### src/rtl/neuron_mac_sequencer.sv
// Single-neuron controller: streams weights into the weight BRAM (LOAD) or walks
// both BRAMs and accumulates the signed dot product of weights and inputs (RUN).
module neuron_mac_sequencer #(
    parameter int DEPTH = 28,
    parameter int AW    = 5,
    parameter int DW    = 16,
    parameter int ACCW  = 40
) (
    input  logic            clk_i,
    input  logic            rst_n_i,
    input  logic            start_i,
    input  logic            load_i,
    input  logic            ld_valid_i,
    input  logic [DW-1:0]   ld_data_i,
    output logic            ld_ready_o,
    output logic [AW-1:0]   w_addr_o,
    output logic [DW-1:0]   w_di_o,
    output logic            w_en_o,
    output logic            w_we_o,
    input  logic [DW-1:0]   w_do_i,
    output logic [AW-1:0]   x_addr_o,
    output logic            x_en_o,
    input  logic [DW-1:0]   x_do_i,
    output logic            busy_o,
    output logic            done_o,
    output logic [ACCW-1:0] acc_o
);

    typedef enum logic [2:0] {
        S_IDLE,
        S_LOAD,
        S_RUN,
        S_DRAIN,
        S_FIN
    } state_e;

    localparam logic [AW-1:0] LAST = AW'(DEPTH - 1);

    state_e          state_q, state_d;
    logic [AW-1:0]   cnt_q, cnt_d;
    logic [AW-1:0]   w_addr_q, w_addr_d;
    logic [DW-1:0]   w_di_q, w_di_d;
    logic            w_en_q, w_en_d;
    logic            w_we_q, w_we_d;
    logic [AW-1:0]   x_addr_q, x_addr_d;
    logic            x_en_q, x_en_d;
    logic            rvld_q, rvld_d;
    logic [ACCW-1:0] acc_q, acc_d;

    logic signed [2*DW-1:0] prod;
    logic [ACCW-1:0]        prod_ext;

    // BRAM outputs were captured on the falling edge, so they are stable here.
    assign prod     = $signed(w_do_i) * $signed(x_do_i);
    assign prod_ext = {{(ACCW-2*DW){prod[2*DW-1]}}, prod};

    always_comb begin
        state_d    = state_q;
        cnt_d      = cnt_q;
        w_addr_d   = w_addr_q;
        w_di_d     = w_di_q;
        w_en_d     = 1'b0;
        w_we_d     = 1'b0;
        x_addr_d   = x_addr_q;
        x_en_d     = 1'b0;
        rvld_d     = 1'b0;
        acc_d      = rvld_q ? acc_q + prod_ext : acc_q;
        ld_ready_o = 1'b0;

        case (state_q)
            S_IDLE: begin
                if (start_i) begin
                    cnt_d = '0;
                    if (load_i) begin
                        state_d = S_LOAD;
                    end else begin
                        state_d = S_RUN;
                        acc_d   = '0;
                    end
                end
            end
            S_LOAD: begin
                ld_ready_o = 1'b1;
                if (ld_valid_i) begin
                    w_addr_d = cnt_q;
                    w_di_d   = ld_data_i;
                    w_en_d   = 1'b1;
                    w_we_d   = 1'b1;
                    cnt_d    = cnt_q + AW'(1);
                    if (cnt_q == LAST) begin
                        state_d = S_FIN;
                    end
                end
            end
            S_RUN: begin
                w_addr_d = cnt_q;
                x_addr_d = cnt_q;
                w_en_d   = 1'b1;
                x_en_d   = 1'b1;
                rvld_d   = 1'b1;
                cnt_d    = cnt_q + AW'(1);
                if (cnt_q == LAST) begin
                    state_d = S_DRAIN;
                end
            end
            // Last read issued in RUN is accumulated here via rvld_q.
            S_DRAIN: state_d = S_FIN;
            S_FIN:   state_d = S_IDLE;
            default: state_d = S_IDLE;
        endcase
    end

    always_ff @(posedge clk_i or negedge rst_n_i) begin
        if (!rst_n_i) begin
            state_q  <= S_IDLE;
            cnt_q    <= '0;
            w_addr_q <= '0;
            w_di_q   <= '0;
            w_en_q   <= 1'b0;
            w_we_q   <= 1'b0;
            x_addr_q <= '0;
            x_en_q   <= 1'b0;
            rvld_q   <= 1'b0;
            acc_q    <= '0;
        end else begin
            state_q  <= state_d;
            cnt_q    <= cnt_d;
            w_addr_q <= w_addr_d;
            w_di_q   <= w_di_d;
            w_en_q   <= w_en_d;
            w_we_q   <= w_we_d;
            x_addr_q <= x_addr_d;
            x_en_q   <= x_en_d;
            rvld_q   <= rvld_d;
            acc_q    <= acc_d;
        end
    end

    assign w_addr_o = w_addr_q;
    assign w_di_o   = w_di_q;
    assign w_en_o   = w_en_q;
    assign w_we_o   = w_we_q;
    assign x_addr_o = x_addr_q;
    assign x_en_o   = x_en_q;
    assign acc_o    = acc_q;
    assign busy_o   = (state_q != S_IDLE);
    assign done_o   = (state_q == S_FIN);

endmodule

### config.mk
export PLATFORM = ihp-sg13g2
export DESIGN_NAME = neuron_mac_sequencer
export DESIGN_NICKNAME = d
export VERILOG_FILES = /design/src/rtl/neuron_mac_sequencer.sv
export SDC_FILE = /design/constraint.sdc
export NUM_CORES = 1
export LEC_CHECK = 0
export BUFFER_PORTS_ARGS = -buffer_cell sg13g2_buf_2
export CAP_MARGIN = 20
export CORE_ASPECT_RATIO = 0.8
export CORE_MARGIN = 20
export CORE_UTILIZATION = 50
export CTS_CLUSTER_SIZE = 6
export DETAILED_ROUTE_END_ITERATION = 16
export PLACE_DENSITY = 0.76
export SLEW_MARGIN = 20
export SYNTH_ARGS = -nofsm -noshare
export SYNTH_HDL_FRONTEND = slang
export SYNTH_SLANG_ARGS = --single-unit
### constraint.sdc
create_clock -name clk_i -period 8.7 [get_ports clk_i]
set_input_delay 1.305 -clock clk_i [delete_from_list [all_inputs] [get_ports clk_i]]
set_output_delay 1.305 -clock clk_i [all_outputs]
set_load 0.02 [all_outputs]
==> Word level (Yosys, flattened, before mapping) <==
Cells that the tools add are included.
{ "totals": {"regBits": 77, "latch_bits": 0, "ramBits": 0, "rom_bits": 0, "inputBits": 53, "out_inout_bits": 72, "elab_cells": 49, "mem_count": 0} }
{ "classes": {"n_addsub": 2, "multipliers": 1, "div": 0, "n_lt_le_gt_ge": 0, "n_eq_ne": 9, "shift": 0, "n_mux": 20, "n_bitwise": 0, "reduce_logical": 8} }
{ "op_table": {"columns": ["cell", "count"], "rows": [
  ["two-way mux 40 bit", 4],
  ["adder 40 bit", 1],
  ["multiplier 16 x 16 -> 32 bit", 1],
  ["two-way mux 5 bit", 3],
  ["one-hot mux 5 bit (3 select lines)", 1],
  ["two-way mux 3 bit", 4],
  ["one-hot mux 3 bit (4 select lines)", 1],
  ["one-hot mux 5 bit (2 select lines)", 1],
  ["!= test 2 bit, second input constant", 4],
  ["== test 3 x 2 -> 1 bit, second input constant", 2],
  ["nonzero test 3 bit", 2],
  ["adder 5 x 1 -> 5 bit, second input constant", 1],
  ["== test 5 bit, second input constant", 1],
  ["two-way mux 1 bit", 4],
  ["AND reduction 2 bit", 2],
  ["AND reduction 4 bit", 1],
  ["== test 3 x 1 -> 1 bit, second input constant", 1],
  ["== test 3 bit, second input constant", 1],
  ["zero test 3 bit", 1],
  ["AND reduction 3 bit", 1],
  ["two-way mux 2 bit", 1],
  ["one-hot mux 1 bit (2 select lines)", 1],
  ["nonzero test 2 bit", 1]
]} }

==> Logic depth before layout (Yosys ltp) <==
Gate-level depths: netlist (run 1).
{ "depth": {"depth_word": 6, "ltp_mapped": 51, "ltp_nobuf": 36} }

==> Least setup slack after synthesis (run 1) <==
No wires, ideal clock.
{ "synth_timing": {"kind": "input port to flip-flop", "startpoint": "in x_do_i[9]", "endpoint": "reg acc_q[32], in the netlist acc_o[32]", "setup_time_ps": 125, "t_arrival_ps": 6562, "t_required_ps": 8575, "path_slack_ps": 2014, "path_stages": 46, "n_path_buf": 10, "path_cell_list": "buf_8 -> and2_1 -> buf_4 -> nand3_1 -> o21ai_1 -> xor2_1 -> xnor2_1 -> xnor2_1 -> xnor2_1 -> and3_1 -> buf_1 -> nor2_2 -> xnor2_1 -> a21oi_1 -> a221oi_1 -> a221oi_1 -> nor3_1 -> or3_1 -> [10 not listed] -> buf_4 -> a21o_2 -> a21oi_2 -> o21ai_1 -> a221oi_1 -> nor3_1 -> a221oi_1 -> or4_1 -> buf_8 -> or2_1 -> buf_2 -> a221oi_1 -> buf_4 -> nand2b_1 -> buf_4 -> mux2_1 -> or3_1 -> a21oi_2"} }
{ "synth_between": {"elab_chain_len": 6} }
{ "synth_rtl": {"columns": ["element", "line_no", "text"], "rows": [
  ["start: declaration", "23", "input logic [DW-1:0] x_do_i,"],
  ["multiplier 16 x 16 -> 32 bit (*)", "54", "assign prod = $signed(w_do_i) * $signed(x_do_i);"],
  ["adder 40 bit (*)", "67", "acc_d = rvld_q ? acc_q + prod_ext : acc_q;"],
  ["two-way mux 40 bit (*)", "67", null],
  ["two-way mux 40 bit", "74", "if (load_i) begin"],
  ["two-way mux 40 bit", "72", "if (start_i) begin"],
  ["two-way mux 40 bit (*)", "70", "case (state_q)"],
  ["net acc_d[32]", "48", "logic [ACCW-1:0] acc_q, acc_d;"],
  ["end signal: assignment", "124", "acc_q <= '0;"],
  ["end signal: assignment", "135", "acc_q <= acc_d;"],
  ["end: declaration", "48", null]
]} }
Mark *: on every way through the listed nets, which the timed path passes. The rest lies on a longest branch.
A chain may end at the register's enable or synchronous reset.

==> Final worst setup path (run 1) <==
{ "layout_timing": {"startpoint": "in x_do_i[2]", "endpoint": "reg acc_q[32], in the netlist acc_o[32]"} }
Same word-level chain as after synthesis.

==> qor.csv, run 1 <==
stage,metric,value,unit
logic_synthesis,synth_cell_types,36,
sta,hold_viol,0,
sta,fmax,127,MHz
cts,cts_setup_buffers,0,
finish,mostFrequentLayoutCell,nand2_1,
cts,cts_hold_buf,0,
cts,cts_resized,0,
finish,fin_nets,3027,
route,routed_wl,68400,µm
worst_setup_path,critical_path_class,in2reg,
grt,track_usage,9.95,%
placement,hpwl,58700,µm
placement,place.port_buffers,124,
route,wl_metal4,3440,µm
worst_setup_path,crit_fanout,8,
sta,min_period_over_period,90.2,%
floorplanning,die_x,326,µm
finish,drive_gt1_share,5.21,%
worst_setup_path,r2r-start,acc_o[0],
logic_synthesis,synth_area,0.0326,mm²
route,wl_metal3,31200,µm
cts,cts_tree,done,
cts,htreeDepth,4,
worst_setup_path,critPathLaunchType,input pin,
cts,clk_pin_slew,0.02,ns
cts,cts_root_buf,buf_16,
floorplanning,start_util,51.3,%
logic_synthesis,syn_inst,2926,
sta,final-max-slew-violation-count,0,
worst_setup_path,startpoint,x_do_i[2],
grt,grt_max_degree,17,
finish,final_cell_mix,"nand2_1, xnor2_1, o21ai_1",
cts,cts_buffer_depth,2,
worst_setup_path,worstSetupEndpointType,flip-flop,
grt,grt_pass1_wl,110000,µm
logic_synthesis,seq_area_frac_synth,11.6,%
cts,clk_latency,0.21,ns
worst_setup_path,cp_data_arrival_time,7.93,ns
route,vias_per_cell,6.31,
grt,grt_pass1_vias,18047,
finish,area_delta_synth_final,2.22,%
logic_synthesis,syn_avg_cell_area,11.1,µm²
logic_synthesis,yosysWarnings,1,
floorplanning,core,0.0636,mm²
sta,relSlewSlack,83.7,%
sta,tightest_slew,0.408,ns
route,wl_per_cell,23.0,µm
finish,antennaDiodeCount,0,
job,maxCapViolCount,0,
sta,setup_viol,0,
cts,clock_sinks,77,
sta,rsz0062_at_grt,false,
hold_path,hold_class,reg2reg,
floorplanning,die_area,0.0874,mm²
sta,finClkSkew,0.00782,ns
status,status,"complete, but fails checks",
floorplanning,die_y,268,µm
route,vias,18786,
floorplanning,rows,59,
floorplanning,pin_count,125,
route,ant_nets,0,
route,first_pass_iters,5,
floorplanning,taps,0,
placement,gp_congestion,0.524,
grt,globalRoute.totalOverflow,0,
worst_setup_path,slowest_delay,0.37,ns
hold_path,worstHoldStart,w_di_o[9],
logic_synthesis,synth_ff_type,dfrbpq_1,
logic_synthesis,synth_fp_nets,2979,
status,violations,fanout limit,
sta,setup_tns,0,ns
worst_setup_path,crit_path_top_delay_cell,a221oi_1,
sta,period_needed,7.84,ns
route,drc,0,
sta,drv_fanout,1,
cts,numCtsBuffers,17,
worst_setup_path,required,8.78,ns
worst_setup_path,crit_buf_inv,6,
worst_setup_path,critPathTopFamily,compound AO/OA/AOI/OAI gates,
route,drtIter0Drc,1150,
grt,antenna_found_initial,0,
finish,final_util,52.4,%
route,metal2Wirelength,33800,µm
logic_synthesis,yosys_register_bits,77,
## layout make-up
cell class              instances  area (µm²)
inverters                     101         550
repair buffers                280        2260
clock buffers                  17         771
flip-flops and latches         77        3770
fillers                      3835       30200
multi-input cells            2497       26000
clock inverters                 3        16.3
## through the flow
| stage | std cells | worst slack [ns] | instance area, µm² | hold slack [ns] |
|---|---|---|---|---|
| finish | 2975 | 0.856 | 33300 | 0.317 |
| global route | 2975 | 0.255 | 33300 | 0.331 |
| CTS | 2975 | 0.991 | 33300 | 0.320 |
| detailed placement | 2955 | 0.796 | 32600 | 0.309 |
| global placement | 2955 | 1.18 | 32600 | 0.294 |
| floorplan | 2926 | 2.01 | 32600 | 0.331 |
## worst register-to-register path, delay by kind of cell (launching register included)
| kind | cells | stage delay (ns) |
|---|---|---|
| and+or+nand+nor | 12 | 1.84 |
| muxes | 1 | 0.19 |
| DFF | 1 | 0.28 |
| AOI/OAI and AO/OA | 23 | 3.23 |
## per-layer routing
layer	track usage, %	vias to the layer above	part of all wire (%)
Metal5	0	-	0.0058
Metal3	16.3	634	46
Metal1	-	9700	-
Metal4	0.335	4	5.0
Metal2	23.9	8448	49
## final timing paths
kind	end	slack, ns	cells after the start
min	w_di_o[9]	0.32	1
min in group asynchronous	acc_o[15]	1.35	1
max	acc_o[32]	0.86	41
max reg2reg	acc_o[32]	3.04	36
min reg2reg	w_di_o[9]	0.32	1
max in group asynchronous	acc_o[17]	6.40	5
## registers in the layout, indices dropped and copies added (netlist names)
register,cells
acc_o,40
cnt_q,5
rvld_q,1
state_q,3
w_addr_o,5
w_di_o,16
w_en_o,1
w_we_o,1
x_addr_o,5
## synth_stat cells, types with 14 or more instances
cell type,n,area (µm²)
a22oi_1,43,466
mux2_1,47,853
nand3b_1,14,178
nand2b_1,76,689
dfrbpq_1,77,3770
nand4_1,43,468
nor2b_1,48,435
buf_1,184,1340
or2_1,77,699
nor2_1,261,1890
a221oi_1,38,552
inv_1,101,550
xnor2_1,452,6560
buf_8,19,448
buf_2,35,318
and2_1,92,835
o21ai_1,291,2640
a21oi_1,176,1600
nand3_1,65,590
xor2_1,165,2400
or3_1,19,241
a21o_1,47,597
nor3_1,41,372
nand2_1,457,3320
## cell families after synthesis
logic type | synth area share (%)
buffers and inverters | 8.80
flip-flops | 11.6
AND/OR/NAND/NOR | 31.3
XOR/XNOR | 27.5
AO/OA/AOI/OAI | 18.3
multiplexers | 2.61
Power of run 1 is left out: the tool's default activity adds up to more than one toggle a clock period on the data nets, which glitch-free logic cannot reach.
==> inputs of run 2 (changes only) <==
--- a/config.mk
+++ b/config.mk
@@ -14,3 +14,3 @@
 export DETAILED_ROUTE_END_ITERATION = 16
-export PLACE_DENSITY = 0.76
+export PLACE_DENSITY = 0.71
 export SLEW_MARGIN = 20
--- a/constraint.sdc
+++ b/constraint.sdc
@@ -3,2 +3,2 @@
 set_output_delay 1.305 -clock clk_i [all_outputs]
-set_load 0.02 [all_outputs]
+set_load 0.005 [all_outputs]
==> run 2 against run 1 <==
Net effect:
- the run still ends with fanout limit unresolved
- final cell count grew 0.10%
- first-iteration DRC count shrank 25%
- via count shrank 1.2%
- clock-buffer cell count is the same
- global-route usage shrank 0.12 points
- worst hold slack lost 0.016 ns
- cell area is essentially flat
- register-to-register slack lost 0.15 ns
- clock skew shrank 0.0014 ns
- sequential share of layout area is essentially flat
==> qor.csv, run 2 (same netlist as run 1, synthesis figures left out) <==
stage,metric,value,unit
grt,grt_max_degree,17,
worst_setup_path,critical_path_class,in2reg,
worst_setup_path,required,8.78,ns
cts,cts_hold_buf,0,
worst_setup_path,r2r-start,acc_o[0],
worst_setup_path,crit_path_top_delay_cell,a221oi_1,
sta,setup_viol,0,
sta,period_needed,7.69,ns
worst_setup_path,slowest_delay,0.31,ns
finish,fin_nets,3030,
finish,mostFrequentLayoutCell,nand2_1,
route,first_pass_iters,4,
status,violations,fanout limit,
grt,antenna_found_initial,0,
floorplanning,pin_count,125,
hold_path,worstHoldStart,w_addr_o[0],
worst_setup_path,worstSetupEndpointType,flip-flop,
route,routed_wl,67400,µm
sta,relSlewSlack,83.9,%
floorplanning,die_x,326,µm
cts,numCtsBuffers,17,
placement,gp_congestion,0.528,
sta,hold_viol,0,
hold_path,hold_class,reg2reg,
cts,cts_buffer_depth,2,
floorplanning,rows,59,
sta,fmax,130,MHz
finish,area_delta_synth_final,2.29,%
sta,final-max-slew-violation-count,0,
worst_setup_path,cp_common_cell,a221oi_1,
worst_setup_path,reg2regPathDepth,36,
job,maxCapViolCount,0,
grt,grt_pass1_wl,109000,µm
route,vias,18558,
placement,place.port_buffers,124,
cts,cts_tree,done,
floorplanning,start_util,51.3,%
worst_setup_path,critPathLaunchType,input pin,
floorplanning,taps,0,
route,wl_per_cell,22.6,µm
cts,clk_pin_slew,0.02,ns
finish,largest_reg_flops,40,
sta,drv_fanout,1,
route,ant_nets,0,
finish,antennaDiodeCount,0,
route,drc,0,
floorplanning,die_area,0.0874,mm²
worst_setup_path,startpoint,w_do_i[2],
cts,cts_resized,0,
placement,hpwl,57800,µm
grt,globalRoute.totalOverflow,0,
cts,clk_latency,0.21,ns
finish,final_cell_mix,"nand2_1, xnor2_1, o21ai_1",
cts,cts_root_buf,buf_16,
route,vias_per_cell,6.23,
grt,track_usage,9.82,%
grt,grt_pass1_vias,17901,
route,drtIter0Drc,867,
finish,drive_gt1_share,5.20,%
floorplanning,core,0.0636,mm²
cts,clock_sinks,77,
sta,tightest_slew,0.404,ns
cts,htreeDepth,4,
worst_setup_path,crit_fanout,8,
sta,min_period_over_period,88.4,%
sta,setup_tns,0,ns
hold_path,hold_path_depth,2,
status,status,"complete, but fails checks",
cts,cts_setup_buffers,0,
worst_setup_path,cp_data_arrival_time,7.77,ns
finish,num-fill-cells,3849,
sta,finClkSkew,0.00643,ns
sta,rsz0062_at_grt,false,
worst_setup_path,r2r_slack,2.89,ns
floorplanning,die_y,268,µm
-- run 2: through the flow --
stage	hold slack, ns	util (%)	instances	worst slack [ns]	area (µm²)
finish	0.301	52.5	2978	1.01	33400
global route	0.319	52.5	2978	0.406	33400
CTS	0.303	52.5	2978	1.14	33400
detailed placement	0.295	51.2	2958	0.965	32600
global placement	0.289	51.2	2958	1.27	32600
floorplan	0.285	-	2926	2.02	32600
-- run 2: worst paths after layout --
path | endpoint
setup / recovery | acc_o[32]
hold / removal | w_addr_o[0]
setup reg to reg | acc_o[32]
hold reg to reg | w_addr_o[0]
max in group asynchronous | acc_o[27]
min in group asynchronous | w_addr_o[1]
-- run 2: area by class of cell --
cell class | instances | area [µm²] | share of cell area, %
clock inverters | 3 | 16.3 | 0.0489
repair buffers | 283 | 2280 | 6.83
clock buffers | 17 | 771 | 2.31
multi-input cells | 2497 | 26000 | 77.9
inverters | 101 | 550 | 1.65
flip-flops and latches | 77 | 3770 | 11.3
-- run 2: critical path, delay by kind of cell --
kind | cells | cell delay, ns
AOI/OAI and AO/OA | 20 | 3.11
and+or+nand+nor | 13 | 2.36
buffers and inverters | 5 | 0.71
muxes | 1 | 0.22
xor gates and xnor gates | 1 | 0.08
-- run 2: routing by layer --
layer	share of wire (%)	wire length (µm)	global-route usage, %
Metal5	0.033	22	0
Metal2	49	33300	23.2
Metal4	3.8	2560	0.146
Metal3	47	31500	16.6
Power of run 2 is left out for the same reason.
==> inputs of run 3 (changes only) <==
Settings changed: SETUP_SLACK_MARGIN from default to 0.2.
Clock period 8.7 ns to 7.1 ns, I/O delays scaled along.
==> run 3 against run 2 <==
Net effect:
- the run still ends with fanout limit unresolved
- utilization is 3.3 points higher
- flip-flop and latch count stayed put
- global-route usage is 0.051 points higher
- sequential share of layout area is 0.68 points lower
- final cell count is 6.8% higher
- critical path depth is 19 higher
- clock skew is 0.0022 ns higher
- die area stayed put
- register-to-register slack worse by 1.4 ns
==> qor.csv, run 3 (same netlist as run 1, synthesis figures left out) <==
stage,metric,value,unit
worst_setup_path,critical_path_class,in2reg,
sta,period_needed,6.81,ns
grt,track_usage,9.87,%
placement,place.port_buffers,124,
worst_setup_path,cp_common_cell,buf_1,
placement,dpl-instance-area,0.0327,mm²
cts,numCtsBuffers,17,
cts,clk_pin_slew,0.02,ns
grt,globalRoute.totalOverflow,0,
cts,htreeDepth,4,
cts,cts_root_buf,buf_16,
floorplanning,start_util,51.3,%
placement,gp_congestion,0.533,
worst_setup_path,crit_path_top_delay_cell,xnor2_1,
status,violations,fanout limit,
cts,clock_sinks,77,
cts,cts_buffer_depth,2,
route,first_pass_iters,5,
status,status,"complete, but fails checks",
route,ant_nets,0,
worst_setup_path,crit_fanout,8,
finish,mostFrequentLayoutCell,xnor2_1,
worst_setup_path,required,7.19,ns
finish,drive_gt1_share,9.31,%
route,drtIter0Drc,1109,
cts,cts_tree,done,
placement,hpwl,57800,µm
route,routed_wl,71400,µm
sta,relSlewSlack,82.4,%
sta,finClkSkew,0.00867,ns
worst_setup_path,cp_data_arrival_time,6.89,ns
finish,finalInstanceArea,0.0355,mm²
route,vias,19487,
grt,grt_pass1_wl,109000,µm
worst_setup_path,slowest_delay,0.27,ns
grt,antenna_found_initial,0,
grt,grt_max_degree,17,
floorplanning,die_area,0.0874,mm²
sta,fmax,147,MHz
finish,antennaDiodeCount,0,
floorplanning,taps,0,
route,wl_per_cell,22.5,µm
route,drc,0,
sta,min_period_over_period,95.9,%
cts,clk_latency,0.21,ns
finish,fin_nets,3233,
route,vias_per_cell,6.13,
finish,area_delta_synth_final,8.81,%
worst_setup_path,critPathLaunchType,input pin,
finish,num-fill-cells,3787,
floorplanning,core,0.0636,mm²
sta,final-max-slew-violation-count,0,
floorplanning,pin_count,125,
sta,tightest_slew,0.442,ns
job,maxCapViolCount,0,
floorplanning,rows,59,
grt,grt_pass1_vias,17871,
worst_setup_path,worstSetupEndpointType,flip-flop,
sta,setup_viol,0,
finish,largest_reg_flops,40,
sta,rsz0062_at_grt,true,
floorplanning,die_y,268,µm
floorplanning,die_x,326,µm
sta,hold_viol,0,
sta,drv_fanout,1,
hold_path,hold_class,reg2reg,
finish,final_cell_mix,"xnor2_1, nand2_1, o21ai_1",
run 3: cell count changes in the layout (fill, tap and decap cells not counted), sizes merged:
cell,change
buf,+203
run 3: per-layer routing:
layer | wire length, µm | global-route usage [%] | up-vias
Metal5 | 20 | 0 | -
Metal1 | - | - | 10104
Metal2 | 35100 | 23.1 | 8762
Metal4 | 3410 | 0.0438 | 7
Metal3 | 32900 | 16.9 | 614
run 3: cell type report:
| cell class | count | area (µm²) | share of cell area [%] |
|---|---|---|---|
| clock inverter | 3 | 16.3 | 0.0460 |
| sequential | 77 | 3770 | 10.6 |
| inverter | 101 | 552 | 1.55 |
| clock buffer | 17 | 771 | 2.17 |
| timing repair buffer | 486 | 4190 | 11.8 |
| multi-input combinational | 2497 | 26200 | 73.8 |
run 3: repair_timing:
item | CTS | global route
hold buffers | 0 | 0
endpoints found under the setup margin | 0 | 12
setup buffers | 0 | 193
gates resized for setup | 0 | 151
run 3: critical path, delay by kind of cell:
kind                      cells  cell delay, ns
buffers and inverters        39            2.70
and+or+nand+nor               6            0.54
muxes                         1            0.21
AOI/OAI and AO/OA             7            1.34
xor gates and xnor gates      6            0.98
run 3: through the flow:
stage               setup TNS (ns)  setup slack [ns]  utilization (%)  std cells  hold slack (ns)
finish                           0             0.292             55.8       3181            0.303
global route                -0.163            -0.140             55.8       3181            0.325
CTS                              0             0.218             52.6       2988            0.307
detailed placement               0            0.0227             51.4       2968            0.299
global placement                 0             0.177             51.4       2968            0.289
floorplan                        0             0.656                -       2926            0.285
run 3: final timing paths:
| kind | endpoint | slack [ns] | cells after the start | startpoint |
|---|---|---|---|---|
| setup / recovery | acc_o[13] | 0.29 | 59 | x_do_i[3] |
| hold / removal | w_addr_o[0] | 0.30 | 2 | w_addr_o[0] |
| setup reg to reg | acc_o[13] | 1.45 | 56 | acc_o[0] |
| hold reg to reg | w_addr_o[0] | 0.30 | 2 | w_addr_o[0] |
| max in group asynchronous | acc_o[2] | 5.15 | 5 | rst_n_i |
| min in group asynchronous | w_en_o | 1.07 | 1 | rst_n_i |
Power of run 3 is left out for the same reason.
